[src/rtl/keccak_arbiter.sv]
// rtl/keccak_arbiter.sv - round-robin arbiter sharing one keccak core among NUM_REQ hash clients.
// Optional KECCAK_ARB_PRIO_EN: requester 0 gets strict priority over the round-robin pool.
module keccak_arbiter #(
  parameter int NUM_REQ = 4,
  parameter int IDX_W   = 2
) (
  input  logic                    i_clk,
  input  logic                    i_rst,
  input  logic [NUM_REQ-1:0]      i_req,
  input  logic [2*NUM_REQ-1:0]    i_req_mode,
  input  logic [11*NUM_REQ-1:0]   i_req_ibytes_len,
  input  logic [10*NUM_REQ-1:0]   i_req_obytes_len,
  input  logic [64*NUM_REQ-1:0]   i_req_ibytes,
  input  logic [NUM_REQ-1:0]      i_req_ibytes_valid,
  output logic [NUM_REQ-1:0]      o_req_ibytes_ready,
  output logic [NUM_REQ-1:0]      o_gnt,
  output logic [IDX_W-1:0]        o_gnt_idx,
  output logic [63:0]             o_req_obytes,
  output logic [NUM_REQ-1:0]      o_req_obytes_valid,
  output logic [NUM_REQ-1:0]      o_req_done,
  output logic [1:0]              o_kc_mode,
  output logic [10:0]             o_kc_ibytes_len,
  output logic [9:0]              o_kc_obytes_len,
  output logic [63:0]             o_kc_ibytes,
  output logic                    o_kc_ibytes_valid,
  input  logic                    i_kc_ibytes_ready,
  input  logic [63:0]             i_kc_obytes,
  input  logic                    i_kc_obytes_valid,
  input  logic                    i_kc_obytes_done
);

  localparam logic [1:0] S_IDLE  = 2'd0;
  localparam logic [1:0] S_GRANT = 2'd1;
  localparam logic [1:0] S_BUSY  = 2'd2;
  localparam logic [1:0] S_GAP   = 2'd3;

  logic [1:0]         state_q, state_d;
  logic [NUM_REQ-1:0] gnt_q, gnt_d;
  logic [IDX_W-1:0]   gnt_idx_q, gnt_idx_d;
  logic [IDX_W-1:0]   rr_ptr_q, rr_ptr_d;
  logic [1:0]         kc_mode_q, kc_mode_d;
  logic [10:0]        kc_ibytes_len_q, kc_ibytes_len_d;
  logic [9:0]         kc_obytes_len_q, kc_obytes_len_d;

  logic               win_found;
  logic [IDX_W-1:0]   win_idx;
  logic [IDX_W:0]     cand;
  logic [1:0]         win_mode;
  logic [10:0]        win_ibytes_len;
  logic [9:0]         win_obytes_len;

  // Cyclic search from rr_ptr; the first requester found wins.
  always_comb begin
    win_found = 1'b0;
    win_idx   = '0;
    cand      = '0;
    for (int k = 0; k < NUM_REQ; k++) begin
      cand = {1'b0, rr_ptr_q} + (IDX_W+1)'(k);
      if (cand >= (IDX_W+1)'(NUM_REQ)) begin
        cand = cand - (IDX_W+1)'(NUM_REQ);
      end
      if (!win_found && i_req[cand[IDX_W-1:0]]) begin
        win_found = 1'b1;
        win_idx   = cand[IDX_W-1:0];
      end
    end
`ifdef KECCAK_ARB_PRIO_EN
    if (i_req[0]) begin
      win_found = 1'b1;
      win_idx   = '0;
    end
`endif
  end

  always_comb begin
    win_mode       = '0;
    win_ibytes_len = '0;
    win_obytes_len = '0;
    for (int i = 0; i < NUM_REQ; i++) begin
      if (win_idx == IDX_W'(i)) begin
        win_mode       = i_req_mode[2*i +: 2];
        win_ibytes_len = i_req_ibytes_len[11*i +: 11];
        win_obytes_len = i_req_obytes_len[10*i +: 10];
      end
    end
  end

  always_comb begin
    state_d         = state_q;
    gnt_d           = gnt_q;
    gnt_idx_d       = gnt_idx_q;
    rr_ptr_d        = rr_ptr_q;
    kc_mode_d       = kc_mode_q;
    kc_ibytes_len_d = kc_ibytes_len_q;
    kc_obytes_len_d = kc_obytes_len_q;
    case (state_q)
      S_IDLE: begin
        if (win_found) begin
          gnt_d           = NUM_REQ'(1) << win_idx;
          gnt_idx_d       = win_idx;
          kc_mode_d       = win_mode;
          kc_ibytes_len_d = win_ibytes_len;
          kc_obytes_len_d = win_obytes_len;
          state_d         = S_GRANT;
        end
      end
      S_GRANT: state_d = S_BUSY;
      S_BUSY: begin
        if (i_kc_obytes_done) begin
`ifdef KECCAK_ARB_PRIO_EN
          if (gnt_idx_q != '0) begin
            rr_ptr_d = (gnt_idx_q == IDX_W'(NUM_REQ-1)) ? '0 : gnt_idx_q + 1'b1;
          end
`else
          rr_ptr_d = (gnt_idx_q == IDX_W'(NUM_REQ-1)) ? '0 : gnt_idx_q + 1'b1;
`endif
          gnt_d   = '0;
          state_d = S_GAP;
        end
      end
      S_GAP:   state_d = S_IDLE;
      default: state_d = S_IDLE;
    endcase
  end

  always_ff @(posedge i_clk) begin
    if (i_rst) begin
      state_q         <= S_IDLE;
      gnt_q           <= '0;
      gnt_idx_q       <= '0;
      rr_ptr_q        <= '0;
      kc_mode_q       <= '0;
      kc_ibytes_len_q <= '0;
      kc_obytes_len_q <= '0;
    end else begin
      state_q         <= state_d;
      gnt_q           <= gnt_d;
      gnt_idx_q       <= gnt_idx_d;
      rr_ptr_q        <= rr_ptr_d;
      kc_mode_q       <= kc_mode_d;
      kc_ibytes_len_q <= kc_ibytes_len_d;
      kc_obytes_len_q <= kc_obytes_len_d;
    end
  end

  // Streams connect only while busy, so stray core valids never leak out.
  always_comb begin
    o_kc_ibytes        = '0;
    o_kc_ibytes_valid  = 1'b0;
    o_req_ibytes_ready = '0;
    o_req_obytes       = '0;
    o_req_obytes_valid = '0;
    o_req_done         = '0;
    if (state_q == S_BUSY) begin
      o_req_obytes = i_kc_obytes;
      for (int i = 0; i < NUM_REQ; i++) begin
        if (gnt_idx_q == IDX_W'(i)) begin
          o_kc_ibytes           = i_req_ibytes[64*i +: 64];
          o_kc_ibytes_valid     = i_req_ibytes_valid[i];
          o_req_ibytes_ready[i] = i_kc_ibytes_ready;
          o_req_obytes_valid[i] = i_kc_obytes_valid;
          o_req_done[i]         = i_kc_obytes_done;
        end
      end
    end
  end

  assign o_gnt           = gnt_q;
  assign o_gnt_idx       = gnt_idx_q;
  assign o_kc_mode       = kc_mode_q;
  assign o_kc_ibytes_len = kc_ibytes_len_q;
  assign o_kc_obytes_len = kc_obytes_len_q;

endmodule
[config.mk]
export PLATFORM = ihp-sg13g2
export DESIGN_NAME = keccak_arbiter
export DESIGN_NICKNAME = d
export VERILOG_FILES = /design/src/rtl/keccak_arbiter.sv
export SDC_FILE = /design/constraint.sdc
export NUM_CORES = 1
export LEC_CHECK = 0
export ABC_CLOCK_PERIOD_IN_PS = 2900
export BUFFER_PORTS_ARGS = -buffer_cell sg13g2_buf_2
export CAP_MARGIN = 20
export CORE_AREA = 20 20 183 186
export CTS_CLUSTER_DIAMETER = 60
export CTS_CLUSTER_SIZE = 8
export DETAILED_ROUTE_END_ITERATION = 6
export DIE_AREA = 0 0 203 206
export PLACE_DENSITY = 0.84
export REMOVE_ABC_BUFFERS = 1
export SYNTH_ARGS = -nofsm -noshare
export SYNTH_HDL_FRONTEND = slang
export SYNTH_SLANG_ARGS = --single-unit
export TNS_END_PERCENT = 5
[constraint.sdc]
create_clock -name i_clk -period 2.9 [get_ports i_clk]
set_input_delay 0.145 -clock i_clk [delete_from_list [all_inputs] [get_ports i_clk]]
set_output_delay 0.145 -clock i_clk [all_outputs]
set_load 0.005 [all_outputs]
==> summary.md, run 1 <==
The tools report the worst path required time as 2.76 ns. Of the available clock period, the critical path in the final layout requires 61.53%. Number of standard cells after synthesis: 552. The min-delay analysis places its worst path in the category in2reg. The measured slew at the worst slew-check pin is 0.5853 ns.

The category of the worst setup path launch point is a register. The detail route stage leaves a number of antenna-violating nets equal to 0. The top cell types in the final layout, fill and taps aside, are buf_2, and2_1, buf_1. Of the total synthesized cell area, the portion taken by XOR and XNOR cells is 0.1676%.

The most common library cell in the layout ignoring fill and taps is buf_2. The worst setup path is captured at an output pin. Counting every sink on the clock net gives 33. The via total after detailed routing was 7,046; the shortest clock period the worst path allows after layout was 1.784 ns. In this run the clock root is driven by a buf_8. The repair_antennas step left the layout with diodes totalling 0. Hold timing on the final database bottoms out at a slack of 0.1356 ns. The post-route netlist has 51.04% of its cells at a drive strength greater than 1. For hold timing, the worst endpoint is o_gnt[3]. The later pin in the worst-skew pair is clocked with a latency of 0.17 ns. 595 I/O pins were placed. Across the VDD grid, the largest voltage drop is 0.003070 V. The max-slew headroom at the worst pin was 76.66%; the clock tree buffer depth was 2. After clock tree synthesis, the repair step resized 0 gates. The power density over the cells was 168.8 nW/um^2.

The startpoint-to-endpoint class of the critical path is reg2out. For the final hold violation count, the log shows 0. The synthesized netlist devotes 23.38% of its cell area to simple gates. The leakage power came out at 870.1 nW. The origin of the critical flop-to-flop path was rr_ptr_q[1].

TritonCTS built the clock tree. The count of endpoints failing setup in the final report is 0, and the top achievable clock speed is 560.4 MHz. In this run the most critical hold path is launched from i_rst. The share of the Yosys chip area taken by registers is 18.67%. For this run, the slowest stage of the critical path takes 0.28 ns. Summing the areas of all compound-gate instances in the mapped netlist gives 16.66% of the synthesized area. The synthesized flop and latch total works out to 33. The number of violations of the max-capacitance limit came out at 0.

Global routing used 14.52% of the available tracks. The H-tree was split into 3 levels. Among all stages on the critical path, the largest delay is contributed by nor2b_1. For the final routed database, the setup TNS stands at 0 ns. After clock tree synthesis, the clock-pin slew on the worst setup and hold paths is 0.03 ns. The cell type with the largest total area after synthesis was mux4_1.

Detailed placement finished with a half-perimeter wire length of 44,630 um. For this block, wires on Metal2 add up to 23,310 um. The number of placement rows came out at 43. The cell count after placement is 1,191, and the per-cell routed wire length is 40.12 um. The detailed router's first-iteration violation count was 425; the final weighted congestion in routability-driven placement was 0.7669. For this configuration, the core starts out at a cell density of 32.74%. The max-fanout violation count was 0; the post-synthesis cell area was 8660 um^2.

After synthesis, the largest family of logic cells by area is multiplexers. Measured in cells, the most critical reg-to-reg path has a length of 8. The portion of synthesized area spent on multiplexers is 28.60%.

The number of hold-repair buffers added at the cts stage was 0; the first-pass GRT wire length was 64,020 um. The run gives 0 as the post-route DRC violation count. The first detailed-routing pass took 4 iterations. The flow ran to the end, and the final reports show no timing, DRC or antenna violations. Number of global-route vias before repair: 6,837.

The run gives 0 as the final-report max-slew violation count. The worst hold path depth was 2; the number of nets in the layout was 1,627. The largest driver fanout on the critical path came out at 8. The arrival time reported for the critical path endpoint was 1.64 ns. In this run the critical register-to-register path is captured at o_kc_obytes_len[3]. For the unique cell type count in the Yosys netlist, the log shows 31.

Between clock sinks in the finished design, the worst skew comes to 0.002130 ns. The die covers 41,820 um^2. Entering global routing, the biggest net connects 9 pins. Summed over all nets, wire length on Metal4 after detailed routing comes to 3318 um. The synthesis-to-layout area growth was 63.98%; the die boundary width was 203 um.

Sorting the synthesized cells by area gives the leading types as mux4_1, dfrbpq_1, and2_1. Setup repair after global routing left no endpoint under its margin. Summed over all layers, the routed wires come to 48,430 um. The reg-to-reg setup timing slack is 1.32 ns, and the final cell count without fillers is 1,207. The logs give 0 for the initial antenna violation count and 1 for the number of warning messages in the yosys log. Among the stages of the critical path, the cell type that occurs most often is buf_1. The average footprint of a synthesized cell is 15.69 um^2, and the core footprint is 26,450 um^2. For the global-route congestion overflow total, the log shows 0. The count of buffers added on input and output ports is 594. After detailed routing, the Metal3 layer carries 21,450 um of wire. Traced cell by cell, the critical path runs through nor2b_1, buf_2, buf_1, buf_1, buf_1, buf_1, and2_1, buf_2. In this run the vertical extent of the chip is 206 um.

The detail-routed via count per cell was 5.838; the setup fix buffers added after clock tree synthesis was 0. The design received a total of 0 well taps at floorplan. After synthesis, the largest area contributor takes up 28.60% of total cell area.

For the number of buffers created by CTS, the log shows 9.
Yosys cell counts, drive strengths merged:
master	n
nor4	1
or2	1
and2	132
nand2b	6
nor2	17
or3	1
a21oi	61
or4	1
and3	24
a221oi	26
tiehi	1
nor3	5
nand2	14
nand3	6
inv	31
xnor2	1
buf	66
o21ai	51
dfrbpq	33
nand4	2
mux4	65
a22oi	1
nor2b	6
critical path, delay by kind of cell, from the launching register on:
kind,cells,cell delay [ns]
buf+inv,6,0.86
simple gates,2,0.39
flops,1,0.22
kinds of logic (layout without fill, tap and decap cells):
logic type / count (synthesis) / in the layout
multiplexers: 65 / 65
other: 1 / 33
flip-flops: 33 / 33
buffers and inverters: 97 / 720
AO/OA/AOI/OAI: 139 / 139
AND/OR/NAND/NOR: 216 / 216
XOR/XNOR: 1 / 1
worst max-delay path by stage:
stage | startpoint | end | slack [ns] | cells past startpoint
2_1_floorplan | state_q[1] | rr_ptr_q[1] | -0.55 | 5
3_3_place_gp | o_gnt_idx[1] | o_kc_ibytes[62] | 1.34 | 5
3_5_place_dp | o_gnt_idx[1] | o_kc_ibytes[18] | 1.30 | 5
4_1_cts | o_gnt_idx[1] | o_kc_ibytes[18] | 1.11 | 5
5_1_grt | state_q[1] | o_kc_ibytes[45] | 0.97 | 8
6_report | state_q[1] | o_kc_ibytes[45] | 1.12 | 8
state kept, by name, summed over array words and instances (netlist names):
signal           count
state_q              2
o_kc_ibytes_len     11
o_kc_mode            2
o_kc_obytes_len     10
o_gnt_idx            2
rr_ptr_q             2
o_gnt                4
stage by stage:
step	setup WS, ns	utilization, %	instance area (um^2)	power [mW]
6_report	1.116	53.69	14200	2.397
5_1_grt	0.9698	53.69	14200	2.502
4_1_cts	1.112	53.69	14200	2.383
3_5_place_dp	1.304	52.75	13950	2.005
3_3_place_gp	1.343	52.75	13950	1.982
2_1_floorplan	-0.5496	-	7987	1.479
routing by layer:
| layer | track usage [%] | vias up | part of all wire, % |
|---|---|---|---|
| Metal4 | 2.019 | 18 | 6.9 |
| Metal3 | 22.54 | 306 | 44 |
| Metal1 | - | 3373 | - |
| Metal5 | 0.3214 | - | 0.72 |
| Metal2 | 34.89 | 3349 | 48 |
report_power, final:
part | internal (mW) | switching [mW]
combinational | 0.662 | 0.584
clock | 0.235 | 0.139
sequential | 0.738 | 0.0378
total | 1.63 | 0.761
cell type report:
cell class / count / area (um^2)
Timing Repair Buffer: 673 / 5964
Multi-Input combinational cell: 421 / 5958
Clock inverter: 7 / 38.10
Tie cell: 33 / 239.5
Inverter: 31 / 172.4
Sequential cell: 33 / 1617
Clock buffer: 9 / 212.3
Fill cell: 1532 / 12250
(Power assumes the default switching activity.)
==> inputs of run 2 (changes only) <==
--- a/config.mk
+++ b/config.mk
@@ -5,15 +5,15 @@
 export SDC_FILE = /design/constraint.sdc
 export NUM_CORES = 1
 export LEC_CHECK = 0
-export ABC_CLOCK_PERIOD_IN_PS = 2900
+export ABC_CLOCK_PERIOD_IN_PS = 1600
 export BUFFER_PORTS_ARGS = -buffer_cell sg13g2_buf_2
 export CAP_MARGIN = 20
-export CORE_AREA = 20 20 183 186
+export CORE_AREA = 20 20 184 187
 export CTS_CLUSTER_DIAMETER = 60
 export CTS_CLUSTER_SIZE = 8
 export DETAILED_ROUTE_END_ITERATION = 6
-export DIE_AREA = 0 0 203 206
-export PLACE_DENSITY = 0.84
+export DIE_AREA = 0 0 204 207
+export PLACE_DENSITY = 0.86
 export REMOVE_ABC_BUFFERS = 1
 export SYNTH_ARGS = -nofsm -noshare
 export SYNTH_HDL_FRONTEND = slang
==> constraint.sdc (replaced) <==
create_clock -name i_clk -period 1.6 [get_ports i_clk]
set_input_delay 0.08 -clock i_clk [delete_from_list [all_inputs] [get_ports i_clk]]
set_output_delay 0.08 -clock i_clk [all_outputs]
set_load 0.005 [all_outputs]
==> run 2 against run 1 <==
Design area rose by 1.9%. Non-clock buffer count increased by 11. Via count down 1.3%. Power rose by 84%. Sequential power rose by 83%. Clock-buffer cell count unchanged. Utilization up 0.67 points. Routed wire length up 0.20%. Register-to-register slack lost 1.1 ns. Worst setup slack got worse by 0.92 ns. Largest cell class unchanged. Highest routed layer unchanged.
==> summary.md, run 2 (synthesis gave the netlist of run 1 again) <==
The flow ran to the end, and the final reports show no timing, DRC or antenna violations. The count of cells along the worst register-to-register path is 6. Summed over all nets, the switching power comes to 1.395 mW. The via total after detailed routing came out at 6,953. The path class of the tightest hold or removal check is in2reg. The tools report the worst path required time as 1.52 ns. Max-slew headroom at the worst pin: 80.00%. For the final weighted congestion in routability-driven placement, the log shows 0.7866. For this run, the total global-route usage over all layers was measured as 14.50%. The tools report the root buffer cell as buf_8. The run gives 64,320 um as the first-pass GRT wire length.

The setup path with the least slack is of type reg2out. After detailed placement, the total cell area comes to 14,210 um^2. Destination of the critical timing path: o_req_obytes[35]. Once layout is complete, the cells apart from fillers number 1,218. The finished cells cover 14,460 um^2. The endpoint identified for the worst register-to-register timing path is o_kc_obytes_len[8]. The tools report the top achievable clock speed as 711.2 MHz. 0 antenna diodes ended up in the layout.

The number of buffers created by CTS is 9. The tools report the clock sink count as 33. The per-cell routed wire length was 39.84 um. The maximum level of the CTS H-tree was 3; the detailed router's first-iteration violation count was 544. For this configuration, the core starts out at a cell density of 32.55%.

The clock period could shrink to 1.406 ns. The logs give 0.003454 ns for the worst clock skew and 54.37% for the end-of-flow core utilization. The die is 207 um tall. The most common library cell in the layout ignoring fill and taps was buf_2.

The logs give 52.5% for the share of power burned in combinational logic and 0.23 ns for the reg-to-reg setup timing slack. The worst setup path is launched from a register. The initial antenna violation count was 0.

The arrival time reported for the critical path endpoint was 1.33 ns; the final-report max-slew violation count was 0. Of all nets on the critical path, the largest fanout is 8. Sequential cells account for 32.1% of the total power. Setup violations remaining at the end of the flow were counted as 0. Setup repair after global routing left no endpoint under its margin. The flip-flop count of the largest register after layout was 11. Clock latency reported for the late side of the worst-skew pair: 0.17 ns.

The global-route congestion overflow total is 0, and the fraction of layout cells with a size suffix above 1 is 51.97%. Number of detailed-routing iterations run before antenna repair: 5. The leakage power was 872.4 nW; the count of buffering cells on the critical path with inverters included was 5. Dividing the detail-routed via count by the number of cells gives 5.709.

Relative to the synthesized area, the layout overhead comes to 67.02%. The number of nets in the layout came out at 1,638. The highest cell delay on the worst timing path is 0.23 ns. The final hold violation count was 0. The core footprint was 26,600 um^2; the switching portion of total power was 31.60%. Input and output buffers added on the ports amount to 594.

The number of global-route vias before repair is 6,774. The tools report the internal power component as 3.018 mW. The logs give 2 for the clock tree buffer depth and 0 for the max-fanout violation count. After filler insertion, the fill cell instance count of the layout stands at 1,545. The most critical setup path has its startpoint at state_q[1].

In this run the remaining antenna-violating nets after routing total 0. The tapcell count was 0; the cell count after placement was 1,202. The run gives 0 as the setup fix buffers added after clock tree synthesis. STA classifies the critical path endpoint as an output pin. In this run the power density over the cells is 305.2 nW/um^2. The placed wire-length estimate was 44,760 um; the worst hold path depth was 2. The worst path uses 87.88% of the clock period. Leaving out fill and tap cells, the most frequent cells in the layout are buf_2, and2_1, buf_1.

The total wirelength of the detailed-routed design is 48,530 um, and the post-route DRC violation count is 0. Adding up every negative setup slack in the final design gives 0 ns. The start point of the worst min-delay path was i_rst. The proportion of power drawn by the clock network was 15.4%.

The floorplan has 43 rows. Clock slew at the register clock pins of the worst setup and hold paths: 0.03 ns. The critical path runs through a total of 7 cells. The signal on the critical path passes through nor2b_1, buf_2, buf_8, buf_1, buf_1, and2_1, buf_2.

The tools report the die outline area as 42,230 um^2. The die is 204 um wide. Across the run, the number of max-cap violations was 0.

At the pin with the least slew margin, the transition time is 0.5014 ns. Grouping stages by cell kind, the critical path spends the most delay in buffers and inverters. TritonCTS built the clock tree. The tightest hold path in the finished design has a slack of 0.07060 ns. The logs give 0 for the number of hold-repair buffers added at the cts stage and 595 for the top-level port count. The slowest stage cell on the critical path was dfrbpq_1. The tools report the origin of the critical flop-to-flop path as rr_ptr_q[0]. The number of gates resized after CTS came out at 0.

Maximum number of pins on one net before global-route repair: 9. The tools report the worst-case vdd ir drop as 0.005562 V.
[run 2: changes by cell type in the layout (fill, tap and decap cells not counted), sizes merged]
cell and delta:
buf +11
[run 2: worst min-delay path by stage]
stage	slack [ns]	end
3_5_place_dp	0.25	o_gnt[3]
5_1_grt	0.07	state_q[0]
2_1_floorplan	0.13	o_gnt[0]
3_3_place_gp	0.25	state_q[0]
6_report	0.07	o_gnt[3]
4_1_cts	0.06	o_gnt[3]
[run 2: final cells by class]
type	instances	area, um^2	area share (%)
Tie cell	33	239.5	1.656
Multi-Input combinational cell	421	5958	41.19
Clock inverter	7	38.10	0.2634
Timing Repair Buffer	684	6227	43.05
Sequential cell	33	1617	11.18
Inverter	31	172.4	1.192
Clock buffer	9	212.3	1.468
[run 2: metal layers]
| layer | up-vias | GRT usage (%) | wire (um) |
|---|---|---|---|
| Metal5 | - | 0.08203 | 79 |
| Metal4 | 4 | 1.912 | 3128 |
| Metal3 | 313 | 22.09 | 21400 |
| Metal2 | 3242 | 35.80 | 23920 |
| Metal1 | 3394 | - | - |
[run 2: through the flow]
stage                     total power [mW]  setup WS, ns
final                                4.414        0.1939
after global routing                 4.625       0.06167
after CTS                            4.396        0.1760
after detailed placement             3.708        0.2770
after global placement               3.665        0.3322
after floorplan                      2.680        -1.850
[run 2: power groups by stage]
stage	Clock (mW)	Sequential, mW	Combinational [mW]
2_1_floorplan	0	1.49	1.19
3_3_place_gp	0	1.42	2.25
3_5_place_dp	0	1.42	2.28
4_1_cts	0.686	1.42	2.29
5_1_grt	0.723	1.43	2.47
6_report	0.679	1.42	2.32
==> inputs of run 3 (changes only) <==
--- a/config.mk
+++ b/config.mk
@@ -5,7 +5,7 @@
 export SDC_FILE = /design/constraint.sdc
 export NUM_CORES = 1
 export LEC_CHECK = 0
-export ABC_CLOCK_PERIOD_IN_PS = 1600
+export ABC_CLOCK_PERIOD_IN_PS = 1400
 export BUFFER_PORTS_ARGS = -buffer_cell sg13g2_buf_2
 export CAP_MARGIN = 20
 export CORE_AREA = 20 20 184 187
@@ -13,7 +13,7 @@
 export CTS_CLUSTER_SIZE = 8
 export DETAILED_ROUTE_END_ITERATION = 6
 export DIE_AREA = 0 0 204 207
-export PLACE_DENSITY = 0.86
+export PLACE_DENSITY = 0.83
 export REMOVE_ABC_BUFFERS = 1
 export SYNTH_ARGS = -nofsm -noshare
 export SYNTH_HDL_FRONTEND = slang
==> constraint.sdc (replaced) <==
create_clock -name i_clk -period 1.4 [get_ports i_clk]
set_input_delay 0.07 -clock i_clk [delete_from_list [all_inputs] [get_ports i_clk]]
set_output_delay 0.07 -clock i_clk [all_outputs]
set_load 0.01 [all_outputs]
==> run 3 against run 2 <==
Cell count up 0.82%. Critical endpoint is now o_kc_ibytes_len[1]. Sequential power rose by 13%. Critical path type is now reg2reg. Utilization is 0.24 points higher. Routed wire length fell by 0.38%. Clock skew shrank 0.0014 ns. Power rose by 17%. Hold slack better by 0.012 ns. Sequential share of layout area barely moved.
==> summary.md, run 3 (synthesis gave the netlist of run 1 again) <==
The count of nets left with antenna violations once routing finished came out at 0. The clock latency reported for the late side of the worst-skew pair is 0.17 ns, and the worst clock skew is 0.002100 ns. The detailed router placed 6,971 vias in this run. Post-detailed-placement cell area: 14,270 um^2. In this run the worst hold path is classified as in2reg. The per-cell routed wire length is 39.37 um. The design received a total of 0 well taps at floorplan. The detail-routed via count per cell works out to 5.677.

In the layout the commonest cells are buf_2, and2_1, buf_1. The library cell used most frequently in the layout, excluding fill and tap cells, is buf_2. Measured against its own limit, the worst slew margin works out to 85.33%. The register with the most flip-flops in the layout has 11 of them.

Hold repair after CTS inserted 0 buffers. The number of violations of the max-capacitance limit came out at 0. The tools report the category of the worst setup path launch point as a register. The top-level port count is 595. For this design the ratio of total power to cell area is 354.6 nW/um^2.

The highest cell delay on the worst timing path works out to 0.23 ns. Summing all flip-flop and latch instances after layout gives 1618 um^2. The leakage power is 864.4 nW, and the detailed router's first-iteration violation count is 385. The final clock period utilization by the worst path is 93.92%, and the top achievable clock speed is 760.5 MHz.

The number of global-route vias before repair was 6,797; the initial antenna violation count was 0. After filler insertion, the fill cell instance count of the layout stands at 1,555. The shortest clock period the worst path allows after layout was 1.315 ns. Count of inserted antenna diode cells: 0. The flow ran to the end, and the final reports show no timing, DRC or antenna violations. Clock-pin slew was measured on the worst setup and hold paths at 0.03 ns. After global routing the overflow that remains totals 0.

For the clock sink count, the log shows 33. From left edge to right edge, the die measures 204 um. The largest driver fanout on the critical path was 8.

Final-report max-slew violation count: 0. For this configuration, the core starts out at a cell density of 32.55%. The logs give 9 for the number of buffers created by CTS and 0 ns for the setup TNS. The tools report the maximum level of the CTS H-tree as 3. Relative to the synthesized area, the layout overhead comes to 67.76%.

In the final design database the tool counted 1,648 nets. The worst-case vdd ir drop came out at 0.008491 V. The worst hold path was traced through 2 stages. The clock tree buffer depth was 2; the number of placement rows was 43. For this run, the share of the core covered by cells in the final layout is 54.61%.

Among the stages of the critical path, the cell type that occurs most often is buf_1. The slowest stage of the critical path belongs to the cell dfrbpq_1. At the worst endpoint, the arrival time is 1.36 ns. At the worst endpoint, the required time is 1.44 ns. Counting cells, the worst reg-to-reg path comes to 8. The area used by multi-input combinational logic is 5962 um^2.

Walking the worst path, the cells encountered are inv_1, nand4_1, buf_4, buf_1, buf_1, and3_1, o21ai_1, a21oi_1. The chip height is 207 um, and the cell count after placement is 1,212. At the pin with the least slew margin, the transition time is 0.3678 ns.

The number of input and output port buffers inserted was 594; the total global-route track usage was 14.41%. TritonCTS built the clock tree. For the final hold violation count, the log shows 0. The run gives 0.7646 as the final weighted congestion in routability-driven placement.

After routing the design area is 14,530 um^2. The max-fanout violation count is 0, and the total wirelength of the detailed-routed design is 48,340 um. Summing internal, switching and leakage power gives 5.152 mW. Startpoint-to-endpoint class of the critical path: reg2reg. The fraction of layout cells with a size suffix above 1 was 52.52%. The placed wire-length estimate was 44,650 um. The first global-routing pass estimated 63,910 um of wire. Setup repair after global routing left no endpoint under its margin. The run gives 42,230 um^2 as the die outline area. The pre-antenna-repair detailed-routing pass consisted of 5 iterations. Core footprint: 26,600 um^2. The tree is rooted in a buf_8. The post-route DRC violation count was 0; the count of endpoints failing setup in the final report was 0. Final cell count without fillers: 1,228. Entering global routing, the biggest net connects 9 pins. The worst setup path is captured at a register.
## run 3: cell count changes in the layout (fill, tap and decap cells not counted), sizes merged
cell / change
buf: +10
## run 3: repair_timing
action	4_1_cts	5_1_grt
setup buffers	0	0
endpoints found under the hold margin	0	0
endpoints found under the setup margin	0	50
gates resized for setup	0	4
## run 3: critical path: cells and delay by family, from the launching register on
family	cells	cell delay, ns
buffers and inverters	4	0.52
and+or+nand+nor	2	0.27
DFF	1	0.23
AOI/OAI and AO/OA	2	0.17
## run 3: power breakdown
part | internal (mW) | switching, mW
clock network | 0.486 | 0.287
registers | 1.53 | 0.0760
logic | 1.45 | 1.33
## run 3: metal layers
layer	track usage, %	vias up	routed length (um)
Metal4	3.260	12	3820
Metal1	-	3410	-
Metal2	33.69	3238	22700
Metal3	22.22	311	21580
Metal5	0.2379	-	240
## run 3: final timing paths
kind / end / startpoint / slack [ns]
setup / recovery: o_kc_ibytes_len[1] / rr_ptr_q[1] / 0.09
setup reg to reg: o_kc_ibytes_len[1] / rr_ptr_q[1] / 0.09
hold reg to reg: o_gnt[1] / o_gnt[1] / 0.30
hold / removal: o_gnt_idx[1] / i_rst / 0.08
## run 3: stage by stage
stage / hold slack (ns) / worst slack (ns)
floorplan: 0.1227 / -2.050
global placement: 0.2622 / 0.1638
detailed placement: 0.2614 / 0.09997
CTS: 0.07958 / 0.05128
global route: 0.08233 / 0.001725
finish: 0.08231 / 0.08511
## run 3: cell type report
type | instances | area share, %
Clock buffer | 9 | 1.461
Sequential cell | 33 | 11.14
Timing Repair Buffer | 694 | 43.26
Clock inverter | 7 | 0.2623
Tie cell | 33 | 1.649
Inverter | 31 | 1.186
Multi-Input combinational cell | 421 | 41.04
